The PDK used here is IHP SG13G2 with a modified .lib file: the timing, capacitance and power values were changed, while the .lef, .gds and wire RC files are unchanged. All results below are for the modified .lib, and differ from what the original PDK gives.

$ cat src/rtl/axi4_wr_burst_scheduler_pkg.sv
// Shared types and helpers for the AXI4 write burst scheduler.
package axi4_sched_pkg;

    localparam logic [1:0] AXI_BURST_INCR = 2'b01;
    localparam logic [1:0] AXI_RESP_OKAY  = 2'b00;

    typedef enum logic [2:0] {
        IDLE,
        CALC,
        AW,
        W,
        DRAIN
    } sched_state_e;

    // Beats in the next burst: limited by what is left, the burst cap and the distance to the 4KB page end.
    function automatic logic [8:0] burst_len(
        input logic [11:0] addr_lo,
        input int unsigned remaining,
        input int unsigned max_burst,
        input int unsigned addr_step
    );
        int unsigned lim;
        lim = (32'd4096 - 32'(addr_lo)) / addr_step;
        if (max_burst < lim) lim = max_burst;
        if (remaining < lim) lim = remaining;
        return 9'(lim);
    endfunction

endpackage

$ cat src/rtl/axi4_wr_burst_scheduler_if.sv
// Command, data-stream and AXI4 write-channel bundle for the burst scheduler.
interface axi4_wr_burst_scheduler_if #(
    parameter int unsigned DSIZE  = 64,
    parameter int unsigned ASIZE  = 32,
    parameter int unsigned IDSIZE = 4,
    parameter int unsigned CLSIZE = 16
);
    logic                 cmd_valid;
    logic                 cmd_ready;
    logic [ASIZE-1:0]     cmd_addr;
    logic [CLSIZE-1:0]    cmd_len;

    logic                 s_tvalid;
    logic                 s_tready;
    logic [DSIZE-1:0]     s_tdata;

    logic                 axi_awvalid;
    logic                 axi_awready;
    logic [ASIZE-1:0]     axi_awaddr;
    logic [7:0]           axi_awlen;
    logic [2:0]           axi_awsize;
    logic [1:0]           axi_awburst;
    logic [IDSIZE-1:0]    axi_awid;

    logic                 axi_wvalid;
    logic                 axi_wready;
    logic [DSIZE-1:0]     axi_wdata;
    logic [DSIZE/8-1:0]   axi_wstrb;
    logic                 axi_wlast;

    logic                 axi_bvalid;
    logic                 axi_bready;
    logic [1:0]           axi_bresp;

    modport master (
        input  cmd_valid, cmd_addr, cmd_len,
        output cmd_ready,
        input  s_tvalid, s_tdata,
        output s_tready,
        output axi_awvalid, axi_awaddr, axi_awlen, axi_awsize, axi_awburst, axi_awid,
        input  axi_awready,
        output axi_wvalid, axi_wdata, axi_wstrb, axi_wlast,
        input  axi_wready,
        input  axi_bvalid, axi_bresp,
        output axi_bready
    );

    modport slave (
        output cmd_valid, cmd_addr, cmd_len,
        input  cmd_ready,
        output s_tvalid, s_tdata,
        input  s_tready,
        input  axi_awvalid, axi_awaddr, axi_awlen, axi_awsize, axi_awburst, axi_awid,
        output axi_awready,
        input  axi_wvalid, axi_wdata, axi_wstrb, axi_wlast,
        output axi_wready,
        output axi_bvalid, axi_bresp,
        input  axi_bready
    );

endinterface

$ cat src/rtl/axi4_wr_burst_scheduler_outst.sv
// Saturating up/down count of AW handshakes still waiting for their B response.
module axi4_outstanding_cnt #(
    parameter int unsigned MAX_OUTST = 4
) (
    input  logic clk,
    input  logic rst_n,
    input  logic inc,
    input  logic dec,
    output logic full,
    output logic empty
);
    localparam int unsigned CW = $clog2(MAX_OUTST + 1);

    logic [CW-1:0] cnt_q, cnt_d;
    logic          up, down;

    assign full  = (cnt_q == CW'(MAX_OUTST));
    assign empty = (cnt_q == '0);
    assign up    = inc && !full;
    assign down  = dec && !empty;

    always_comb begin
        cnt_d = cnt_q;
        if (up && !down)      cnt_d = cnt_q + CW'(1);
        else if (down && !up) cnt_d = cnt_q - CW'(1);
    end

    always_ff @(posedge clk or negedge rst_n) begin
        if (!rst_n) cnt_q <= '0;
        else        cnt_q <= cnt_d;
    end

endmodule

$ cat src/rtl/axi4_wr_burst_scheduler.sv
// Splits {addr,len} write commands into 4KB-safe AXI4 INCR bursts, gates the
// data stream onto W and tracks B responses under an outstanding limit.
module axi4_wr_burst_scheduler
    import axi4_sched_pkg::*;
#(
    parameter int unsigned DSIZE     = 64,
    parameter int unsigned ASIZE     = 32,
    parameter int unsigned IDSIZE    = 4,
    parameter int unsigned CLSIZE    = 16,
    parameter int unsigned MAX_BURST = 256,
    parameter int unsigned MAX_OUTST = 4
) (
    input  logic                      axi_aclk,
    input  logic                      axi_aresetn,
    axi4_wr_burst_scheduler_if.master bus,
    output logic                      done,
    output logic                      err
);
    localparam int unsigned ADDR_STEP = DSIZE / 8;
    localparam int unsigned STEP_LOG2 = $clog2(ADDR_STEP);

    sched_state_e      state_q, state_d;
    logic [ASIZE-1:0]  addr_q, addr_d;
    logic [CLSIZE-1:0] rem_q, rem_d;
    logic [8:0]        blen_q, blen_d;
    logic [8:0]        beat_q, beat_d;
    logic              err_q, err_d;
    logic              done_q, done_d;
    logic              bready_q;

    logic outst_full, outst_empty;
    logic in_w, awvalid, wlast;
    logic cmd_hs, aw_hs, w_hs, b_hs, b_counted;

    assign in_w      = (state_q == W);
    assign awvalid   = (state_q == AW) && !outst_full;
    assign wlast     = in_w && (beat_q == blen_q - 9'd1);
    assign cmd_hs    = bus.cmd_valid && bus.cmd_ready;
    assign aw_hs     = awvalid && bus.axi_awready;
    assign w_hs      = in_w && bus.s_tvalid && bus.axi_wready;
    assign b_hs      = bus.axi_bvalid && bready_q;
    // A B with nothing outstanding is dropped entirely, including its bresp.
    assign b_counted = b_hs && !outst_empty;

    assign bus.cmd_ready   = bready_q && (state_q == IDLE);
    assign bus.s_tready    = in_w && bus.axi_wready;
    assign bus.axi_awvalid = awvalid;
    assign bus.axi_awaddr  = addr_q;
    assign bus.axi_awlen   = 8'(blen_q - 9'd1);
    assign bus.axi_awsize  = 3'(STEP_LOG2);
    assign bus.axi_awburst = AXI_BURST_INCR;
    assign bus.axi_awid    = IDSIZE'(0);
    assign bus.axi_wvalid  = in_w && bus.s_tvalid;
    assign bus.axi_wdata   = bus.s_tdata;
    assign bus.axi_wstrb   = '1;
    assign bus.axi_wlast   = wlast;
    assign bus.axi_bready  = bready_q;
    assign done            = done_q;
    assign err             = err_q;

    axi4_outstanding_cnt #(
        .MAX_OUTST (MAX_OUTST)
    ) u_outst (
        .clk   (axi_aclk),
        .rst_n (axi_aresetn),
        .inc   (aw_hs),
        .dec   (b_counted),
        .full  (outst_full),
        .empty (outst_empty)
    );

    always_comb begin
        state_d = state_q;
        addr_d  = addr_q;
        rem_d   = rem_q;
        blen_d  = blen_q;
        beat_d  = beat_q;
        err_d   = err_q;
        done_d  = 1'b0;

        if (b_counted && (bus.axi_bresp != AXI_RESP_OKAY)) err_d = 1'b1;

        case (state_q)
            IDLE: begin
                if (cmd_hs) begin
                    addr_d  = bus.cmd_addr & ~ASIZE'(ADDR_STEP - 1);
                    rem_d   = bus.cmd_len;
                    err_d   = 1'b0;
                    state_d = (bus.cmd_len == '0) ? DRAIN : CALC;
                end
            end
            CALC: begin
                blen_d  = burst_len(addr_q[11:0], 32'(rem_q), MAX_BURST, ADDR_STEP);
                state_d = AW;
            end
            AW: begin
                if (aw_hs) begin
                    addr_d  = addr_q + (ASIZE'(blen_q) << STEP_LOG2);
                    rem_d   = rem_q - CLSIZE'(blen_q);
                    beat_d  = '0;
                    state_d = W;
                end
            end
            W: begin
                if (w_hs) begin
                    beat_d = beat_q + 9'd1;
                    if (wlast) state_d = (rem_q == '0) ? DRAIN : CALC;
                end
            end
            DRAIN: begin
                if (outst_empty) begin
                    done_d  = 1'b1;
                    state_d = IDLE;
                end
            end
            default: state_d = IDLE;
        endcase
    end

    always_ff @(posedge axi_aclk or negedge axi_aresetn) begin
        if (!axi_aresetn) begin
            state_q  <= IDLE;
            addr_q   <= '0;
            rem_q    <= '0;
            blen_q   <= '0;
            beat_q   <= '0;
            err_q    <= 1'b0;
            done_q   <= 1'b0;
            bready_q <= 1'b0;
        end else begin
            state_q  <= state_d;
            addr_q   <= addr_d;
            rem_q    <= rem_d;
            blen_q   <= blen_d;
            beat_q   <= beat_d;
            err_q    <= err_d;
            done_q   <= done_d;
            bready_q <= 1'b1;
        end
    end

endmodule

$ cat src/flat_wrapper.sv
// flat-port wrapper written by rule: the top's interface ports become plain ports
module axi4_wr_burst_scheduler_flat import axi4_sched_pkg::*;
#(
    parameter int unsigned DSIZE     = 64,
    parameter int unsigned ASIZE     = 32,
    parameter int unsigned IDSIZE    = 4,
    parameter int unsigned CLSIZE    = 16,
    parameter int unsigned MAX_BURST = 256,
    parameter int unsigned MAX_OUTST = 4
)
  (axi_aclk, axi_aresetn, done, err, bus_cmd_valid, bus_cmd_addr, bus_cmd_len, bus_cmd_ready, bus_s_tvalid, bus_s_tdata, bus_s_tready, bus_axi_awvalid, bus_axi_awaddr, bus_axi_awlen, bus_axi_awsize, bus_axi_awburst, bus_axi_awid, bus_axi_awready, bus_axi_wvalid, bus_axi_wdata, bus_axi_wstrb, bus_axi_wlast, bus_axi_wready, bus_axi_bvalid, bus_axi_bresp, bus_axi_bready);
  axi4_wr_burst_scheduler_if #(.DSIZE(DSIZE), .ASIZE(ASIZE), .IDSIZE(IDSIZE), .CLSIZE(CLSIZE)) bus_i ();
  input  logic axi_aclk;
  input  logic axi_aresetn;
  output logic done;
  output logic err;
  input wire logic [$bits(bus_i.cmd_valid)-1:0] bus_cmd_valid;
  input wire logic [$bits(bus_i.cmd_addr)-1:0] bus_cmd_addr;
  input wire logic [$bits(bus_i.cmd_len)-1:0] bus_cmd_len;
  output wire logic [$bits(bus_i.cmd_ready)-1:0] bus_cmd_ready;
  input wire logic [$bits(bus_i.s_tvalid)-1:0] bus_s_tvalid;
  input wire logic [$bits(bus_i.s_tdata)-1:0] bus_s_tdata;
  output wire logic [$bits(bus_i.s_tready)-1:0] bus_s_tready;
  output wire logic [$bits(bus_i.axi_awvalid)-1:0] bus_axi_awvalid;
  output wire logic [$bits(bus_i.axi_awaddr)-1:0] bus_axi_awaddr;
  output wire logic [$bits(bus_i.axi_awlen)-1:0] bus_axi_awlen;
  output wire logic [$bits(bus_i.axi_awsize)-1:0] bus_axi_awsize;
  output wire logic [$bits(bus_i.axi_awburst)-1:0] bus_axi_awburst;
  output wire logic [$bits(bus_i.axi_awid)-1:0] bus_axi_awid;
  input wire logic [$bits(bus_i.axi_awready)-1:0] bus_axi_awready;
  output wire logic [$bits(bus_i.axi_wvalid)-1:0] bus_axi_wvalid;
  output wire logic [$bits(bus_i.axi_wdata)-1:0] bus_axi_wdata;
  output wire logic [$bits(bus_i.axi_wstrb)-1:0] bus_axi_wstrb;
  output wire logic [$bits(bus_i.axi_wlast)-1:0] bus_axi_wlast;
  input wire logic [$bits(bus_i.axi_wready)-1:0] bus_axi_wready;
  input wire logic [$bits(bus_i.axi_bvalid)-1:0] bus_axi_bvalid;
  input wire logic [$bits(bus_i.axi_bresp)-1:0] bus_axi_bresp;
  output wire logic [$bits(bus_i.axi_bready)-1:0] bus_axi_bready;
  assign bus_i.cmd_valid = bus_cmd_valid;
  assign bus_i.cmd_addr = bus_cmd_addr;
  assign bus_i.cmd_len = bus_cmd_len;
  assign bus_cmd_ready = bus_i.cmd_ready;
  assign bus_i.s_tvalid = bus_s_tvalid;
  assign bus_i.s_tdata = bus_s_tdata;
  assign bus_s_tready = bus_i.s_tready;
  assign bus_axi_awvalid = bus_i.axi_awvalid;
  assign bus_axi_awaddr = bus_i.axi_awaddr;
  assign bus_axi_awlen = bus_i.axi_awlen;
  assign bus_axi_awsize = bus_i.axi_awsize;
  assign bus_axi_awburst = bus_i.axi_awburst;
  assign bus_axi_awid = bus_i.axi_awid;
  assign bus_i.axi_awready = bus_axi_awready;
  assign bus_axi_wvalid = bus_i.axi_wvalid;
  assign bus_axi_wdata = bus_i.axi_wdata;
  assign bus_axi_wstrb = bus_i.axi_wstrb;
  assign bus_axi_wlast = bus_i.axi_wlast;
  assign bus_i.axi_wready = bus_axi_wready;
  assign bus_i.axi_bvalid = bus_axi_bvalid;
  assign bus_i.axi_bresp = bus_axi_bresp;
  assign bus_axi_bready = bus_i.axi_bready;
  axi4_wr_burst_scheduler #(.DSIZE(DSIZE), .ASIZE(ASIZE), .IDSIZE(IDSIZE), .CLSIZE(CLSIZE), .MAX_BURST(MAX_BURST), .MAX_OUTST(MAX_OUTST)) u_core (.axi_aclk(axi_aclk), .axi_aresetn(axi_aresetn), .bus(bus_i), .done(done), .err(err));
endmodule
$ cat config.mk
export PLATFORM = ihp-sg13g2
export DESIGN_NAME = axi4_wr_burst_scheduler_flat
export DESIGN_NICKNAME = d
export VERILOG_FILES = /design/src/rtl/axi4_wr_burst_scheduler_pkg.sv /design/src/rtl/axi4_wr_burst_scheduler_if.sv /design/src/rtl/axi4_wr_burst_scheduler_outst.sv /design/src/rtl/axi4_wr_burst_scheduler.sv /design/src/flat_wrapper.sv
export SDC_FILE = /design/constraint.sdc
export NUM_CORES = 1
export LEC_CHECK = 0
export ABC_AREA = 1
export BUFFER_PORTS_ARGS = -buffer_cell sg13g2_buf_4
export CAP_MARGIN = 20
export CORE_MARGIN = 20
export CORE_UTILIZATION = 55
export DETAILED_ROUTE_END_ITERATION = 16
export LIB_FILES = /design/modified/sg13g2_stdcell_typ_1p20V_25C.lib
export PLACE_DENSITY = 0.88
export SYNTH_ARGS = -nofsm -noshare
export SYNTH_HDL_FRONTEND = slang
export SYNTH_SLANG_ARGS = --single-unit
$ cat constraint.sdc
create_clock -name axi_aclk -period 3.2 [get_ports axi_aclk]
set_input_delay 0.16 -clock axi_aclk [delete_from_list [all_inputs] [get_ports axi_aclk]]
set_output_delay 0.16 -clock axi_aclk [all_outputs]
set_load 0.01 [all_outputs]
$ cat ihp-sg13g2_excerpts/config.mk
# Excerpt of ihp-sg13g2/config.mk
# The design's config.mk overrides what is set with ?=.
export DONT_USE_CELLS += \
sg13g2_lgcp_1 \
sg13g2_sighold \
sg13g2_slgcp_1 \
sg13g2_dfrbp_2
export IO_PLACER_V ?= Metal2
export IO_PLACER_H ?= Metal3
export CORE_MARGIN ?= 17.5
export PLACE_DENSITY ?= 0.65
export MIN_ROUTING_LAYER    ?= Metal2
export MAX_ROUTING_LAYER    ?= Metal5
$ cat ihp-sg13g2_excerpts/tech.lef
# Excerpt of ihp-sg13g2/lef/sg13g2_tech.lef
LAYER Metal1
  TYPE ROUTING ;
  DIRECTION HORIZONTAL ;
  PITCH 0.42 ;
  WIDTH 0.16 ;
END Metal1
LAYER Metal2
  TYPE ROUTING ;
  DIRECTION VERTICAL ;
  PITCH 0.48 ;
  WIDTH 0.20 ;
END Metal2
LAYER Metal3
  TYPE ROUTING ;
  DIRECTION HORIZONTAL ;
  PITCH 0.42 ;
  WIDTH 0.20 ;
END Metal3
LAYER Metal4
  TYPE ROUTING ;
  DIRECTION VERTICAL ;
  PITCH 0.48 ;
  WIDTH 0.20 ;
END Metal4
LAYER Metal5
  TYPE ROUTING ;
  DIRECTION HORIZONTAL ;
  PITCH 0.42 ;
  WIDTH 0.20 ;
END Metal5
# Excerpt of ihp-sg13g2/lef/sg13g2_stdcell.lef
SITE CoreSite
  CLASS CORE ;
  SIZE 0.48 BY 3.78 ;
END CoreSite
$ cat ihp-sg13g2_excerpts/setRC.tcl
# Excerpt of ihp-sg13g2/setRC.tcl
# kohm/um and pF/um, for estimates until the routed wires are extracted.
set_layer_rc -layer Metal2 -resistance 2.53519E-03 -capacitance 1.69121E-04
set_layer_rc -layer Metal3 -resistance 1.54329E-03 -capacitance 1.82832E-04
set_layer_rc -layer Metal4 -resistance 6.31424E-04 -capacitance 1.66454E-04
set_layer_rc -layer Metal5 -resistance 6.84051E-04 -capacitance 8.57431E-05
set_wire_rc -signal -resistance 2.07259E-03 -capacitance 1.73072E-04
set_wire_rc -clock -resistance 2.48603E-03 -capacitance 1.44812E-04
$ cat ihp-sg13g2_excerpts/modified/cells.lib
/* modified .lib (not the original values) */
/* Excerpt of the modified library that the flow read. It holds, for a selection of cell families,
   the type with the most instances after synthesis of the first run. Some cells of the worst setup
   path after synthesis of the first run are included. Some of that path's arcs have their delay
   table, with only the index points near the path's slews and loads. The other tables are samples,
   cut to their first index points. Other cells, attributes and tables are omitted. */
/* /design/modified/sg13g2_stdcell_typ_1p20V_25C.lib (modified) */
library (sg13g2_stdcell_typ_1p20V_25C) {
  delay_model : table_lookup;
  capacitive_load_unit (1,pf);
  leakage_power_unit : "1pW";
  time_unit : "1ns";
  voltage_unit : "1V";
  nom_voltage : 1.2;
  power_lut_template (POWER_7x7ds1) {
    variable_1 : input_transition_time;
    variable_2 : total_output_net_capacitance;
  }
  lu_table_template (TIMING_DELAY_7x7ds1) {
    variable_1 : input_net_transition;
    variable_2 : total_output_net_capacitance;
  }
  power_lut_template (passive_POWER_7x1ds1) {
    variable_1 : input_transition_time;
  }
  cell (sg13g2_a21oi_1) {
    area : 9.072;
    cell_leakage_power : 127.069;
    pin (Y) {
      direction : "output";
      function : "!((A1*A2)+B1)";
      internal_power () {
        related_pin : "B1";
        rise_power (POWER_7x7ds1) {
          index_1 ("0.0186, 0.0966, 0.174");
          index_2 ("0.001, 0.0234");
          values ( \
            "0.00262369, 0.00314717", \
            "0.00255414, 0.00285601", \
            "0.00273431, 0.00276645" \
          );
        }
      }
    }
    pin (A1) {
      direction : "input";
      capacitance : 0.00322489;
    }
    pin (A2) {
      direction : "input";
      capacitance : 0.00326295;
    }
    pin (B1) {
      direction : "input";
      capacitance : 0.00307977;
    }
  }
  cell (sg13g2_a21oi_2) {
    area : 14.5152;
    pin (Y) {
      direction : "output";
      function : "!((A1*A2)+B1)";
      timing () {
        related_pin : "A1";
        timing_sense : negative_unate;
        timing_type : combinational;
        cell_fall (TIMING_DELAY_7x7ds1) {
          index_1 ("0.0186, 0.0966");
          index_2 ("0.001, 0.0468");
          values ( \
            "0.0216567, 0.0801774", \
            "0.0382343, 0.105396" \
          );
        }
      }
    }
    pin (A1) {
      direction : "input";
      capacitance : 0.00621995;
    }
    pin (A2) {
      direction : "input";
      capacitance : 0.0065059;
    }
    pin (B1) {
      direction : "input";
      capacitance : 0.00603492;
    }
  }
  cell (sg13g2_and3_1) {
    area : 12.7008;
    cell_leakage_power : 98.2635;
    pin (X) {
      direction : "output";
      function : "(A*B*C)";
      timing () {
        related_pin : "A";
        timing_sense : positive_unate;
        timing_type : combinational;
        cell_rise (TIMING_DELAY_7x7ds1) {
          index_1 ("0.0186, 0.0966, 0.174");
          index_2 ("0.001, 0.0234");
          values ( \
            "0.0863044, 0.158888", \
            "0.116832, 0.189905", \
            "0.139055, 0.213602" \
          );
        }
      }
    }
    pin (A) {
      direction : "input";
      capacitance : 0.00230751;
    }
    pin (B) {
      direction : "input";
      capacitance : 0.00228811;
    }
    pin (C) {
      direction : "input";
      capacitance : 0.00229546;
    }
  }
  cell (sg13g2_buf_1) {
    area : 7.2576;
    cell_leakage_power : 97.079;
    pin (X) {
      direction : "output";
      function : "A";
      timing () {
        related_pin : "A";
        timing_sense : positive_unate;
        timing_type : combinational;
        cell_rise (TIMING_DELAY_7x7ds1) {
          index_1 ("0.0186, 0.0966, 0.174");
          index_2 ("0.001, 0.0234");
          values ( \
            "0.0293235, 0.0680358", \
            "0.0489548, 0.0880445", \
            "0.0612349, 0.10076" \
          );
        }
      }
    }
    pin (A) {
      direction : "input";
      capacitance : 0.00228602;
    }
  }
  cell (sg13g2_dfrbpq_1) {
    area : 48.9888;
    cell_leakage_power : 433.939;
    pin (Q) {
      direction : "output";
      function : "IQ";
      timing () {
        related_pin : "CLK";
        timing_sense : non_unate;
        timing_type : rising_edge;
        cell_rise (TIMING_DELAY_7x7ds1) {
          index_1 ("0.0186, 0.0966, 0.174");
          index_2 ("0.039, 0.0648, 0.108");
          values ( \
            "0.233087, 0.296333, 0.40153", \
            "0.266758, 0.329688, 0.434955", \
            "0.28923, 0.352151, 0.457385" \
          );
        }
      }
    }
    pin (CLK) {
      direction : "input";
      capacitance : 0.00340671;
      internal_power () {
        rise_power (passive_POWER_7x1ds1) {
          index_1 ("0.0186, 0.0966, 0.174");
          values ( \
            "0.0122619, 0.0118332, 0.0118625" \
          );
        }
      }
    }
    pin (D) {
      direction : "input";
      capacitance : 0.00174613;
    }
    pin (RESET_B) {
      direction : "input";
      capacitance : 0.00625659;
    }
    ff (IQ,IQN) {
      clear : "RESET_B'";
      clocked_on : "CLK";
      next_state : "D";
    }
  }
  cell (sg13g2_inv_1) {
    area : 5.4432;
    cell_leakage_power : 56.7029;
    pin (Y) {
      direction : "output";
      function : "!(A)";
      timing () {
        related_pin : "A";
        timing_sense : negative_unate;
        timing_type : combinational;
        cell_fall (TIMING_DELAY_7x7ds1) {
          index_1 ("0.0186, 0.0966");
          index_2 ("0.001, 0.0234");
          values ( \
            "0.0184919, 0.0670978", \
            "0.0369063, 0.109601" \
          );
        }
      }
      internal_power () {
        related_pin : "A";
        rise_power (POWER_7x7ds1) {
          index_1 ("0.0186, 0.0966");
          index_2 ("0.001, 0.0234, 0.039");
          values ( \
            "0.00162466, 0.00208921, 0.00208282", \
            "0.00162417, 0.00183061, 0.00191264" \
          );
        }
      }
    }
    pin (A) {
      direction : "input";
      capacitance : 0.00384238;
    }
  }
  cell (sg13g2_mux2_1) {
    area : 18.144;
    cell_leakage_power : 135.486;
    pin (X) {
      direction : "output";
      function : "(!S*A0)+(S*A1)";
      timing () {
        related_pin : "A0";
        timing_sense : positive_unate;
        timing_type : combinational;
        cell_rise (TIMING_DELAY_7x7ds1) {
          index_1 ("0.0186, 0.0966, 0.174");
          index_2 ("0.001, 0.0234, 0.039");
          values ( \
            "0.0419918, 0.0795274, 0.103121", \
            "0.0608677, 0.0985802, 0.122225", \
            "0.0737127, 0.1119, 0.135621" \
          );
        }
      }
    }
    pin (A0) {
      direction : "input";
      capacitance : 0.00261372;
    }
    pin (A1) {
      direction : "input";
      capacitance : 0.00271153;
    }
    pin (S) {
      direction : "input";
      capacitance : 0.00474729;
    }
  }
  cell (sg13g2_nand2_1) {
    area : 7.2576;
    cell_leakage_power : 72.3086;
    pin (Y) {
      direction : "output";
      function : "!(A*B)";
    }
    pin (A) {
      direction : "input";
      capacitance : 0.00271277;
    }
    pin (B) {
      direction : "input";
      capacitance : 0.00279943;
    }
  }
  cell (sg13g2_nand2_2) {
    area : 10.8864;
    pin (Y) {
      direction : "output";
      function : "!(A*B)";
      timing () {
        related_pin : "A";
        timing_sense : negative_unate;
        timing_type : combinational;
        cell_fall (TIMING_DELAY_7x7ds1) {
          index_1 ("0.0186, 0.0966, 0.174, 0.3294");
          index_2 ("0.001, 0.0468, 0.078");
          values ( \
            "0.0247055, 0.114353, 0.173537", \
            "0.0433111, 0.151198, 0.2111", \
            "0.0538089, 0.1832, 0.246777", \
            "0.0679386, 0.233551, 0.307873" \
          );
        }
      }
    }
    pin (A) {
      direction : "input";
      capacitance : 0.00525612;
    }
    pin (B) {
      direction : "input";
      capacitance : 0.00537034;
    }
  }
  cell (sg13g2_nor2_1) {
    area : 7.2576;
    cell_leakage_power : 84.582;
    pin (Y) {
      direction : "output";
      function : "!(A+B)";
    }
    pin (A) {
      direction : "input";
      capacitance : 0.00294946;
    }
    pin (B) {
      direction : "input";
      capacitance : 0.00283149;
    }
  }
  cell (sg13g2_nor3_2) {
    area : 16.3296;
    pin (Y) {
      direction : "output";
      function : "!(A+B+C)";
      timing () {
        related_pin : "C";
        timing_sense : negative_unate;
        timing_type : combinational;
        cell_rise (TIMING_DELAY_7x7ds1) {
          index_1 ("0.0186, 0.0966, 0.174");
          index_2 ("0.001, 0.0468");
          values ( \
            "0.0356494, 0.195215", \
            "0.0535361, 0.217786", \
            "0.0645191, 0.241355" \
          );
        }
      }
    }
    pin (A) {
      direction : "input";
      capacitance : 0.0055869;
    }
    pin (B) {
      direction : "input";
      capacitance : 0.00557925;
    }
    pin (C) {
      direction : "input";
      capacitance : 0.00540469;
    }
  }
  cell (sg13g2_o21ai_1) {
    area : 9.072;
    cell_leakage_power : 84.8488;
    pin (Y) {
      direction : "output";
      function : "!((A1+A2)*B1)";
      timing () {
        related_pin : "A1";
        timing_sense : negative_unate;
        timing_type : combinational;
        cell_rise (TIMING_DELAY_7x7ds1) {
          index_1 ("0.0186, 0.0966, 0.174");
          index_2 ("0.001, 0.0234");
          values ( \
            "0.0601573, 0.201264", \
            "0.0858135, 0.230429", \
            "0.102496, 0.255389" \
          );
        }
      }
    }
    pin (A1) {
      direction : "input";
      capacitance : 0.00320297;
    }
    pin (A2) {
      direction : "input";
      capacitance : 0.00317357;
    }
    pin (B1) {
      direction : "input";
      capacitance : 0.00304915;
    }
  }
  cell (sg13g2_or2_1) {
    area : 9.072;
    cell_leakage_power : 95.3628;
    pin (X) {
      direction : "output";
      function : "(A+B)";
      timing () {
        related_pin : "A";
        timing_sense : positive_unate;
        timing_type : combinational;
        cell_rise (TIMING_DELAY_7x7ds1) {
          index_1 ("0.0186, 0.0966, 0.174");
          index_2 ("0.001, 0.0234");
          values ( \
            "0.0400204, 0.0868621", \
            "0.0664066, 0.11362", \
            "0.0834229, 0.131253" \
          );
        }
      }
    }
    pin (A) {
      direction : "input";
      capacitance : 0.00214781;
    }
    pin (B) {
      direction : "input";
      capacitance : 0.00199849;
    }
  }
  cell (sg13g2_tiehi) {
    area : 7.2576;
    cell_leakage_power : 56.3241;
    pin (L_HI) {
      direction : "output";
      function : "1";
    }
  }
  cell (sg13g2_xnor2_1) {
    area : 14.5152;
    cell_leakage_power : 153.866;
    pin (Y) {
      direction : "output";
      function : "!(A^B)";
      timing () {
        related_pin : "A";
        timing_sense : non_unate;
        timing_type : combinational;
        cell_rise (TIMING_DELAY_7x7ds1) {
          index_1 ("0.0186, 0.0966, 0.174");
          index_2 ("0.001, 0.0234");
          values ( \
            "0.0516763, 0.177094", \
            "0.0778409, 0.207654", \
            "0.0940948, 0.234049" \
          );
        }
      }
    }
    pin (A) {
      direction : "input";
      capacitance : 0.00663371;
    }
    pin (B) {
      direction : "input";
      capacitance : 0.00600421;
    }
  }
}
Results with the modified .lib:
Yosys cells after proc, flatten, opt, wreduce, memory -nomap -nowiden
Cells that the tools add are included.
- register bits: 75
- logic and storage cells: 86
- multiplexer cells: 27
- $lt $le $gt $ge: 2
- equality and inequality tests: 11
- reduce and logical (&&, ||, !) cells: 30
- $add $sub $neg: 7
- operators with widths (operator ; count):
    $mux 32 ; 3
    $pmux 32 s2 ; 1
    $add 32x12->32 ; 1
    $logic_not 16->1 ; 2
    $lt 16x32->1 ; 1
    $mux 16 ; 2
    $pmux 16 s2 ; 1
    $lt 9x29->1 const A ; 1
    $mux 29 ; 1
    $mux 3 ; 9
    $mux 9 ; 3
    $pmux 9 s2 ; 1
    $sub 16x9->16 ; 1
    $logic_and 1x1->1 ; 15
    $pmux 3 s5 ; 1
    $sub 13x12->14 const A ; 1
    $add 9x1->9 const B ; 1
    $eq 9x9->1 ; 1
    $sub 9x1->9 const B ; 1
    $reduce_bool 2->1 ; 4
    $eq 3x2->1 const B ; 2
    $eq 3x3->1 const B ; 2
    $logic_not 3->1 ; 2
    $ne 2x2->1 const B ; 3
    8 further kinds ; 17

Depth between registers and ports, before layout
Gate-level depths: netlist of the first run.
- word-level depth: 9
- depth in mapped cells: 21
- depth with buffers taken out: 21

Cells and area by module
A second synthesis of the first run with hierarchy kept.
- cell total of the unflattened synthesis: 863
- area, all modules: 10110.6 um^2
- by module, submodules not included (module ; cells each ; area an instance (um^2) ; seq. area each (um^2) ; instances):
    axi4_wr_burst_scheduler ; 830 ; 9680.5 ; 3380.2 ; 1
    axi4_outstanding_cnt ; 33 ; 430.0 ; 147.0 ; 1

Least setup slack after synthesis of the first run
Ideal clock, no wire load.
- path type: register -> register
- start: register u_core.blen_q[0]
- end: register u_core.addr_q[31], in the netlist u_core.bus.axi_awaddr[31]
- data arrival time: 1.412 ns
- path buffers: 0
- setup time: 0.102 ns
- stages on the path, launching flop included: 20
- path slack: 1.687 ns
- cells stage by stage: dfrbpq_1 > inv_8 > nor2_2 > a21oi_2 > a21oi_2 > a21oi_2 > nor2b_2 > a21oi_2 > nor2b_2 > a21oi_2 > nor3_2 > nand4_1 > nor3_2 > nand2_2 > nor3_2 > nand3_1 > nand2_1 > a21oi_1 > nor2b_2 > inv_1
- cells in the longest elaborated chain, start to end: 3
- ends and longest elaborated chain (element ; RTL line ; text):
    start, declared ; axi4_wr_burst_scheduler.sv:25 ; logic [8:0] blen_q, blen_d;
    start signal, assigned ; axi4_wr_burst_scheduler.sv:134 ; blen_q <= blen_d;
    $add 32x12->32 ; axi4_wr_burst_scheduler.sv:98 ; addr_d = addr_q + (ASIZE'(blen_q) << STEP_LOG2);
    $mux 32 ; axi4_wr_burst_scheduler.sv:97 ; if (aw_hs) begin
    $pmux 32 s2 ; axi4_wr_burst_scheduler.sv:83 ; case (state_q)
    end signal, assigned ; axi4_wr_burst_scheduler.sv:132 ; addr_q <= addr_d;
    end, declared ; axi4_wr_burst_scheduler.sv:23 ; logic [ASIZE-1:0] addr_q, addr_d;
Every way passes these cells. The select of a mux whose other input is x is not followed.
A chain may end at the register's enable or synchronous reset.

Final worst setup path of the first run
- start: register u_core.state_q[0]
- end: register u_core.addr_q[15], in the netlist u_core.bus.axi_awaddr[15]
- cells in the longest elaborated chain, start to end: 5
- elaborated cells on any way between the ends: 11
- classes of those cells: eq/ne (3); mux (1); reduce/logical (7)
- ends and longest elaborated chain (element ; RTL line ; text):
    start, declared ; axi4_wr_burst_scheduler.sv:22 ; sched_state_e state_q, state_d;
    start signal, assigned ; axi4_wr_burst_scheduler.sv:131 ; state_q <= state_d;
    $eq 3x2->1 / $logic_not 3->1 (equally long branches) ; axi4_wr_burst_scheduler.sv:36, axi4_wr_burst_scheduler.sv:83, axi4_wr_burst_scheduler.sv:45 ;
    $logic_and 1x1->1 (on tied branches) ; axi4_wr_burst_scheduler.sv:36, axi4_wr_burst_scheduler.sv:45 ;
    $logic_and 1x1->1 (on tied branches) ; axi4_wr_burst_scheduler.sv:39, axi4_wr_burst_scheduler.sv:38 ;
    $ne 2x2->1 (no line) / $ne 2x1->1 (equally long branches) ; n/a ;
    $reduce_and 3->1 (no line) ; n/a ;
Several ways; a longest one is shown, not always the timed one.

Cells and area after synthesis of the first run, for the excerpt's cell types
- instances and area (library cell ; count ; area (um^2)):
    inv_1 ; 160 ; 870.9
    a21oi_1 ; 122 ; 1106.8
    nor2_1 ; 118 ; 856.4
    buf_1 ; 107 ; 776.6
    dfrbpq_1 ; 72 ; 3527.2
    o21ai_1 ; 45 ; 408.2
    nand2_1 ; 45 ; 326.6
    xnor2_1 ; 31 ; 450.0
    nor3_2 ; 8 ; 130.6
    a21oi_2 ; 7 ; 101.6
    or2_1 ; 3 ; 27.2
    mux2_1 ; 2 ; 36.3
    nand2_2 ; 2 ; 21.8
    and3_1 ; 1 ; 12.7
    tiehi ; 1 ; 7.3
    other types (21) ; 123 ; 1362.1
    all cells ; 847 ; 10022.2

Worst setup path after synthesis of the first run, arc by arc
Ideal clock, no wire load.
- path type: register -> register
- launch clock arrival: 0.0000 ns
- arcs (library cell ; arc ; edges ; input transition (ns) ; fanout ; output load (pF) ; arc delay (ns) ; output arrival (ns)):
    dfrbpq_1 ; CLK->Q ; rise->rise ; 0.0000 ; 5 ; 0.0461 ; 0.2424 ; 0.2424
    inv_8 ; A->Y ; rise->fall ; 0.1707 ; 4 ; 0.0239 ; 0.0485 ; 0.2910
    nor2_2 ; A->Y ; fall->rise ; 0.0356 ; 3 ; 0.0159 ; 0.0694 ; 0.3603
    a21oi_2 ; A1->Y ; rise->fall ; 0.0655 ; 3 ; 0.0126 ; 0.0478 ; 0.4082
    a21oi_2 ; A1->Y ; fall->rise ; 0.0377 ; 3 ; 0.0144 ; 0.0534 ; 0.4616
    a21oi_2 ; A1->Y ; rise->fall ; 0.0526 ; 1 ; 0.0054 ; 0.0348 ; 0.4964
    nor2b_2 ; A->Y ; fall->rise ; 0.0249 ; 2 ; 0.0123 ; 0.0511 ; 0.5475
    a21oi_2 ; A1->Y ; rise->fall ; 0.0533 ; 1 ; 0.0054 ; 0.0350 ; 0.5824
    nor2b_2 ; A->Y ; fall->rise ; 0.0290 ; 2 ; 0.0122 ; 0.0518 ; 0.6342
    a21oi_2 ; A1->Y ; rise->fall ; 0.0532 ; 2 ; 0.0080 ; 0.0386 ; 0.6727
    nor3_2 ; C->Y ; fall->rise ; 0.0304 ; 3 ; 0.0111 ; 0.0736 ; 0.7464
    nand4_1 ; A->Y ; rise->fall ; 0.0822 ; 3 ; 0.0132 ; 0.1598 ; 0.9062
    nor3_2 ; C->Y ; fall->rise ; 0.1628 ; 4 ; 0.0168 ; 0.1235 ; 1.0297
    nand2_2 ; A->Y ; rise->fall ; 0.1208 ; 4 ; 0.0193 ; 0.0923 ; 1.1220
    nor3_2 ; C->Y ; fall->rise ; 0.0743 ; 4 ; 0.0123 ; 0.0887 ; 1.2107
    nand3_1 ; A->Y ; rise->fall ; 0.0919 ; 1 ; 0.0027 ; 0.0702 ; 1.2809
    nand2_1 ; A->Y ; fall->rise ; 0.0533 ; 1 ; 0.0033 ; 0.0353 ; 1.3162
    a21oi_1 ; A2->Y ; rise->fall ; 0.0298 ; 1 ; 0.0054 ; 0.0399 ; 1.3560
    nor2b_2 ; A->Y ; fall->rise ; 0.0324 ; 1 ; 0.0039 ; 0.0333 ; 1.3893
    inv_1 ; A->Y ; rise->fall ; 0.0284 ; 1 ; 0.0018 ; 0.0226 ; 1.4119
- data arrival time: 1.4119 ns
- required time: 3.0985 ns
- path slack: 1.6866 ns

Results with the modified .lib:
==> impl_metrics.ini, run 1 <==
[die]
taps = 0
ios = 250
die_w_um = 175
fp-row-count = 35
coreArea_um2 = 17800
chipHeight_um = 175
start_util_pct = 56.4
die_area_um2 = 30600

[layout]
final_cell_mix = inv_1, a21oi_1, nor2_1, buf_4, dfrbpq_1
stdcell_count = 922
antenna_cells = 0
final_common_cell = inv_1
fin_nets = 1037
utilization_pct = 65.2
area_growth_pct = 15.7
drive_gt1_share_pct = 17.0

[sta]
drv_slew = 0
worst_pin_slew_ns = 0.274
grt_setup_unrepaired = false
fanout_violations = 1
setup_viol = 0
fmax_ghz = 0.522
relSlewSlack_pct = 89.1
tns_ns = 0
skew_ns = 0.00286
min_period_ns = 1.92
min_period_over_period_pct = 59.9
hold_viol = 0

[clocking]
ctsRootBufferMaster = buf_4
cts_buffers = 17
cts_tree = built
cts_setup_buffers = 0
post_cts_resized = 0
postCtsHoldBufs = 0
clkSinkCount = 72
clk_pin_slew_ns = 0.02
clk_latency_ns = 0.19
cts_max_level = 4
clockBufferDepth = 2

[placed_design]
gp_congestion = 0.552
dp_hpwl_um = 16900
dp_cells = 897
port_buffers = 98

[power]
seq_power_share_pct = 39.4
p_int_mw = 3.80
p_clk_share_pct = 14.7
p_per_area_nw_per_um2 = 489
swShare_pct = 33.1
combPwrFrac_pct = 45.9
p_total_mw = 5.67
p_leak_nw = 429
ir_drop_v = 0.00810
power_switching_mw = 1.88

[logic_synthesis]
synthCells = 847
synth.cell_area_um2 = 10000
ys.warnings.count = 1
ys.flop_type = dfrbpq_1
ys_types = 36
ys_ff_latch = 72
yosysTopAreaCell = dfrbpq_1
synth_top_area_share_pct = 35.2
synth_area_leaders = dfrbpq_1, a21oi_1, inv_1, nor2_1, buf_1
syn_avg_cell_area_um2 = 11.8
yosysSeqAreaShare_pct = 35.2

[grt]
grt_max_degree = 17
grt-busiest-layer = Metal2
grt_overflow_total = 0
grt_usage_pct = 9.23
gr-usage-metal4_pct = 0.118
grt_pass1_vias = 5243
antenna_found_initial = 0
use_metal2_pct = 23.3
grt_pass1_wl_um = 33100
metal3_usage_pct = 14.5

[setup_path]
crit_type = flop to flop
critPathLaunchType = flop
end_kind = flop
arrival_ns = 2.00
crit_path_max_fanout = 8
worstPathRequired_ns = 3.28

[detailed_routing]
drtIter0Drc = 217
dr.pass1.iters = 4
drt-total-wl_um = 20600
dr_total_vias = 5200
postRouteAntennaNets = 0
detail_route.wl_per_cell_um = 22.4
drc = 0
routed_via_density = 5.64

[run_status]
outcome = finished, violations left
failed_checks = max-fanout violations

[min_path]
hp-class = input port to flop

[run]
cap_violations = 0
-- synthesized netlist by cell type, types with 3 or more instances --
cell type,count
inv_1,160
a21oi_1,122
nor2_1,118
buf_1,107
dfrbpq_1,72
nand2_1,45
o21ai_1,45
xnor2_1,31
nor2b_1,21
nor3_1,16
a22oi_1,14
xor2_1,12
nand3_1,8
nor3_2,8
a21oi_2,7
a221oi_1,7
nand2b_1,7
nor4_1,7
nor2_2,6
a21o_1,5
nand4_1,4
nor2b_2,4
or2_1,3
-- routing by layer --
metal	wire length, µm	vias up
Metal3	8950	151
Metal4	775	0
Metal2	10900	2272
Metal1	-	2777
Metal5	0	-
-- sequential cells by signal, indices dropped and copies added (netlist names) --
name / count
u_core.bus.axi_awaddr: 29
u_core.rem_q: 16
u_core.beat_q: 9
u_core.blen_q: 9
u_core.state_q: 3
u_core.u_outst.cnt_q: 3
u_core.bus.axi_bready: 1
u_core.done: 1
u_core.err: 1
-- cell families (layout without fill, tap and decap cells) --
| group | Yosys count | in the layout | synth area share [%] |
|---|---|---|---|
| buffers and inverters | 271 | 327 | 16.9 |
| AND/OR/NAND/NOR | 257 | 257 | 21.9 |
| AO/OA/AOI/OAI | 200 | 200 | 19.3 |
| flip-flops | 72 | 72 | 35.2 |
| XOR/XNOR | 43 | 43 | 6.23 |
| other | 2 | 21 | 0.145 |
| multiplexers | 2 | 2 | 0.362 |
-- layout make-up --
cell class | instances | area (µm²)
Clock buffer | 25 | 508
Fill cell | 943 | 6180
Sequential cell | 72 | 3530
Tie cell | 21 | 152
Timing Repair Buffer | 139 | 1720
Multi-Input combinational cell | 502 | 4790
Inverter | 163 | 904
-- critical path, stage by stage (launching register included) --
cell and delay (ns):
dfrbpq_1 0.18, nor2_1 0.11, nand2_1 0.23, a21oi_1 0.11, nand2_1 0.14, inv_1 0.12, nor2_1 0.06, inv_1 0.03
nand2_1 0.22, inv_1 0.22, buf_1 0.12, buf_1 0.10, o21ai_1 0.07, a21oi_1 0.04, a21oi_1 0.02, inv_1 0.04
-- per-stage QoR --
| step | setup WS (ns) | hold WS [ns] | instance area (µm²) |
|---|---|---|---|
| final | 1.28 | 0.0790 | 11600 |
| after CTS | 1.29 | 0.0660 | 11600 |
| after detailed placement | 1.35 | 0.228 | 11100 |
| after floorplan | 1.69 | 0.214 | 10200 |
| after global placement | 1.42 | 0.220 | 11100 |
| after global routing | 1.06 | 0.0638 | 11600 |
-- worst paths after layout --
path,startpoint,endpoint,slack [ns],depth (start not counted)
max reg2reg,u_core.state_q[0],u_core.bus.axi_awaddr[15],1.28,15
max in group asynchronous,axi_aresetn,u_core.rem_q[6],2.47,5
min reg2reg,u_core.beat_q[3],u_core.beat_q[3],0.23,2
min,bus_cmd_valid,u_core.err,0.08,2
min in group asynchronous,axi_aresetn,u_core.bus.axi_awaddr[25],0.13,1
max,u_core.state_q[0],u_core.bus.axi_awaddr[15],1.28,15
-- power groups by stage --
stage                     registers, mW  clock network [mW]  logic (mW)
after floorplan                    2.18                   0        1.84
after global placement             2.23                   0        2.53
after detailed placement           2.24                   0        2.59
after CTS                          2.23               0.850        2.61
after global routing               2.27               0.884        2.88
final                              2.23               0.836        2.60
Note: power is estimated with default switching activity, not from simulation.
==> run 2, diff against run 1 <==
- CORE_UTILIZATION: 55 -> 51
- PLACE_DENSITY: 0.88 -> 0.82
- clock period: 3.2 -> 1.8 ns (I/O delays scaled with it)
Results with the modified .lib:
==> impl_metrics.ini, run 2 (synthesis results as in run 1) <==
[sta]
drv_slew = 0
skew_ns = 0.00310
relSlewSlack_pct = 90.1
fanout_violations = 1
tns_ns = 0
setup_viol = 0
min_period_over_period_pct = 91.1
finalWorstSetupSlack_ns = 0.160
fmax_ghz = 0.610
hold_viol = 0
grt_setup_unrepaired = false
worst_pin_slew_ns = 0.248
min_period_ns = 1.64

[die]
start_util_pct = 52.7
taps = 0
fp-row-count = 36
coreArea_um2 = 19000
chipHeight_um = 180
die_w_um = 180
ios = 250
die_area_um2 = 32500

[detailed_routing]
routed_via_density = 5.64
metal3_length_um = 9420
top_layer = Metal5
dr_total_vias = 5277
dr.pass1.iters = 4
drtIter0Drc = 212
metal2Wirelength_um = 11400
detail_route.wl_per_cell_um = 23.1
postRouteAntennaNets = 0
route.metal4.wl_um = 719
drt-total-wl_um = 21600
drc = 0

[grt]
grt_pass1_wl_um = 33800
grt_overflow_total = 0
grt_max_degree = 17
grt_usage_pct = 8.95
antenna_found_initial = 0
grt_pass1_vias = 5275

[clocking]
clkSinkCount = 72
cts_max_level = 4
cts_tree = built
cts_buffers = 17
clk_latency_ns = 0.16
clk_pin_slew_ns = 0.01
ctsRootBufferMaster = buf_8
clockBufferDepth = 2

[run]
cap_violations = 0

[power]
ir_drop_v = 0.0200
p_per_area_nw_per_um2 = 922
p_leak_nw = 483

[setup_path]
crit_path_max_fanout = 4
arrival_ns = 1.70
end_kind = flop
critPathLaunchType = flop
cpMaxStageDelayCell = dfrbpq_1
crit_chain = buf_1 -> inv_2 -> nor2_1 -> a21oi_2 -> a21oi_2 -> a21oi_2 -> nor2b_2 -> a21oi_2 -> nor2b_2 -> a21oi_2 -> nor3_2 -> nand4_1 -> buf_1 -> nor3_2 -> nand2_2 -> nor2_2 -> nand2_2 -> nor3_2 -> nor2_1 -> a21oi_1 -> a21oi_1 -> inv_1
worstPathRequired_ns = 1.86
worst-path-buf-inv = 4
crit_family = simple AND/OR/NAND/NOR gates
crit_type = flop to flop
crit_path_max_incr_delay_ns = 0.16
worst_path_most_repeated_cell = a21oi_2

[min_path]
hp-class = input port to flop

[layout]
final_cell_mix = inv_1, a21oi_1, nor2_1, buf_4, dfrbpq_1
antenna_cells = 0
n_fill_cell = 1014
drive_gt1_share_pct = 17.2
fin_nets = 1051
area_growth_pct = 20.4
final_common_cell = inv_1
largest_reg_flops = 29
utilization_pct = 63.5

[run_status]
outcome = finished, violations left
failed_checks = max-fanout violations

[placed_design]
place_ws_ns = 0.104
port_buffers = 98
dp_hpwl_um = 16900
gp_congestion = 0.555
## run 2: changes by cell type in the layout (fill, tap and decap cells not counted), sizes merged
| cell | previous run | this run |
|---|---|---|
| buf | 164 | 178 |
## run 2: final cells by class
type                       instances  area (µm²)  share of cell area, %
timing repair buffer             153        1820                   15.1
tie                               21         152                   1.26
clock buffer                      25         865                   7.17
inverter                         163         904                   7.49
sequential                        72        3530                   29.2
multi-input combinational        502        4800                   39.7
## run 2: what timing repair did
item,in CTS,in global routing
endpoints found under the setup margin,0,27
hold buffers,0,0
resized for setup,0,3
setup buffers,0,2
## run 2: metrics by stage
stage	hold slack [ns]	cells	area [µm²]	total power, mW
final	0.0341	936	12100	11.1
after global routing	0.0254	936	12100	11.7
after CTS	0.0268	934	12000	11.1
after detailed placement	0.180	909	11200	8.65
after global placement	0.180	909	11200	8.54
after floorplan	0.147	866	10200	7.15
## run 2: per-layer routing
layer	global-route usage (%)	up-vias
Metal5	0	-
Metal4	0.274	7
Metal3	14.3	115
Metal2	22.2	2348
Metal1	-	2807
## run 2: final timing paths
check / end / cells past startpoint / start / slack, ns
setup / recovery: u_core.bus.axi_awaddr[28] / 22 / u_core.blen_q[1] / 0.16
hold / removal: u_core.err / 2 / bus_cmd_valid / 0.03
setup reg to reg: u_core.bus.axi_awaddr[28] / 22 / u_core.blen_q[1] / 0.16
hold reg to reg: u_core.beat_q[7] / 2 / u_core.beat_q[7] / 0.24
max in group asynchronous: u_core.blen_q[8] / 4 / axi_aresetn / 1.27
min in group asynchronous: u_core.bus.axi_awaddr[29] / 1 / axi_aresetn / 0.08
## run 2: where the power goes
part | total, mW | switching, mW | internal, mW
Combinational | 4.79 | 2.43 | 2.36
Sequential | 3.95 | 0.482 | 3.46
Clock | 2.39 | 0.628 | 1.76
==> run 3, diff against run 2 <==
--- a/config.mk
+++ b/config.mk
@@ -11,8 +11,9 @@
 export CORE_MARGIN = 20
-export CORE_UTILIZATION = 51
+export CORE_UTILIZATION = 52
 export DETAILED_ROUTE_END_ITERATION = 16
 export LIB_FILES = /design/modified/sg13g2_stdcell_typ_1p20V_25C.lib
-export PLACE_DENSITY = 0.82
+export PLACE_DENSITY = 0.84
 export SYNTH_ARGS = -nofsm -noshare
 export SYNTH_HDL_FRONTEND = slang
+export SYNTH_HIERARCHICAL = 1
 export SYNTH_SLANG_ARGS = --single-unit
--- a/constraint.sdc
+++ b/constraint.sdc
@@ -3,2 +3,2 @@
 set_output_delay 0.09 -clock axi_aclk [all_outputs]
-set_load 0.01 [all_outputs]
+set_load 0.1 [all_outputs]
Results with the modified .lib:
==> impl_metrics.ini, run 3 <==
[placed_design]
place_ws_ns = 0.135
port_buffers = 98
dp_hpwl_um = 17800
gp_congestion = 0.542

[setup_path]
worstPathRequired_ns = 1.86
crit_type = flop to flop
end_kind = flop
worst_path_most_repeated_cell = a21oi_2
crit_chain = inv_8 -> nor2_2 -> a21oi_2 -> a21oi_2 -> a21oi_2 -> nor2b_2 -> a21oi_2 -> nor2b_2 -> a21oi_2 -> nor3_2 -> nand3_1 -> nor3_2 -> buf_2 -> nand2_2 -> nor2_2 -> nand3_1 -> nor2_2 -> nand3_1 -> a21oi_1 -> nor2b_2 -> nor2_2 -> inv_1
critPathLaunchType = flop
timing.rr.end = u_core/bus.axi_awaddr[28]
crit_path_max_incr_delay_ns = 0.20
r2r_start = u_core/blen_q[0]
rr_worst_depth = 22
cpMaxStageDelayCell = dfrbpq_2
arrival_ns = 1.77
crit_path_max_fanout = 7
r2r_slack_ns = 0.1

[layout]
n_fill_cell = 983
drive_gt1_share_pct = 17.8
utilization_pct = 64.9
final_cell_mix = inv_1, nor2_1, buf_4, a21oi_1, dfrbpq_1
area_growth_pct = 21.6
register_area_um2 = 3530
final_common_cell = inv_1
largest_reg_flops = 29
fin_nets = 1074
antenna_cells = 0
multi_input_area_um2 = 4850

[logic_synthesis]
ys.flop_type = dfrbpq_1
synthCells = 863
synthMuxAreaShare_pct = 0.179
synthSimpleGateAreaFrac_pct = 24.4
ys_types = 35
synth_top_area_share_pct = 34.9
syn_avg_cell_area_um2 = 11.7
synth_area_leaders = dfrbpq_1, nor2_1, a21oi_1, inv_1, buf_1
yosysSeqAreaShare_pct = 34.9
synth_comb_area_leader = simple AND/OR/NAND/NOR gates
ys.warnings.count = 5
synth_compound_area_share_pct = 18.2
yosysMostFrequentCell = inv_1
synth_commonest_cells = inv_1, nor2_1, a21oi_1, buf_1, dfrbpq_1
synth_xor_area_share_pct = 4.74
yosysTopAreaCell = dfrbpq_1
synth.cell_area_um2 = 10100
ys_ff_latch = 72

[clocking]
postCtsHoldBufs = 0
clk_latency_ns = 0.17
cts_max_level = 4
clk_pin_slew_ns = 0.02
clockBufferDepth = 2
clkSinkCount = 72
cts_buffers = 17
ctsRootBufferMaster = buf_8
cts_tree = built

[sta]
fanout_violations = 1
finalWorstSetupSlack_ns = 0.0953
skew_ns = 0.00687
hold_viol = 0
min_period_over_period_pct = 94.7
worst_pin_slew_ns = 0.260
fmax_ghz = 0.587
drv_slew = 0
relSlewSlack_pct = 89.6
min_period_ns = 1.70
setup_viol = 0

[grt]
grt_usage_pct = 9.43
grt_pass1_vias = 5368
grt_overflow_total = 0
antenna_found_initial = 0
grt_max_degree = 17
grt_pass1_wl_um = 34500

[power]
p_leak_nw = 475
ir_drop_v = 0.0384
p_total_mw = 13.3
p_per_area_nw_per_um2 = 1080

[run_status]
outcome = finished, violations left
failed_checks = max-fanout violations

[die]
chipHeight_um = 179
coreArea_um2 = 18900
start_util_pct = 53.4
die_w_um = 179
die_area_um2 = 32200
taps = 0
fp-row-count = 36
ios = 250

[min_path]
hp-class = input port to flop
min_path_cells = 3
min_to = u_core/rem_q[2]
hp-start = bus_cmd_len[2]

[detailed_routing]
dr.pass1.iters = 4
dr_total_vias = 5641
drc = 0
drtIter0Drc = 302
detail_route.wl_per_cell_um = 23.4
postRouteAntennaNets = 0
drt-total-wl_um = 22600
routed_via_density = 5.84

[run]
cap_violations = 0
run 3: changes by cell type in the layout (fill, tap and decap cells not counted), moves of 12 or more:
cell and change:
a22oi_1 +15, nor3_1 +15, nor2_1 +13, a21oi_1 -17, buf_1 +12, a221oi_1 +12, o21ai_1 -26
run 3: how the worst max path moves through the flow:
stage                                      endpoint  slack, ns        startpoint
after floorplan                   u_core/state_q[0]      -0.69  u_core/blen_q[0]
after global placement    u_core/bus.axi_awaddr[28]       0.18  u_core/blen_q[0]
after detailed placement  u_core/bus.axi_awaddr[28]       0.13  u_core/blen_q[0]
after CTS                 u_core/bus.axi_awaddr[28]       0.12  u_core/blen_q[0]
after global routing      u_core/bus.axi_awaddr[20]      -0.03  u_core/blen_q[0]
final                     u_core/bus.axi_awaddr[28]        0.1  u_core/blen_q[0]
run 3: cell families after synthesis:
group	Yosys count
XOR/XNOR	33
other	2
AO/OA/AOI/OAI	181
AND/OR/NAND/NOR	295
buffers and inverters	279
flip-flops	72
multiplexers	1
run 3: area by class of cell:
cell class              instances  area share [%]
repair buffers                161            15.4
multi-input cells             510            39.4
flip-flops and latches         72            28.7
inverters                     170            7.75
tie cells                      21            1.24
clock buffers                  32            7.45
run 3: power by group:
part	total, mW	internal, mW	switching (mW)
Combinational	6.80	2.53	4.27
Sequential	4.02	3.49	0.527
Clock	2.45	1.81	0.637
Total	13.3	7.83	5.44
run 3: metal layers:
metal   vias up  global-route usage [%]  wire (µm)
Metal5        -                       0          0
Metal3      195                    14.9       9950
Metal4        0                   0.611       1100
Metal1     2923                       -          -
Metal2     2523                    23.2      11600
run 3: critical path, delay by kind of cell, from the launching register on:
kind	cells	cell delay, ns
buf+inv	3	0.12
compound gates	6	0.33
simple gates	13	0.95
flops	1	0.20
run 3: metrics by stage:
step,TNS [ns],hold WS [ns],std cells,cell area [µm²]
5_1_grt,-0.0494,0.0422,966,12300
3_5_place_dp,0,0.180,921,11300
3_3_place_gp,0,0.180,921,11300
2_1_floorplan,-2.33,0.175,882,10300
4_1_cts,0,0.0439,953,12200
6_report,0,0.0542,966,12300
run 3: repair_timing:
item                       CTS  global route
gates resized for setup      0             2
setup endpoints to repair    0             7
setup buffers                0            13
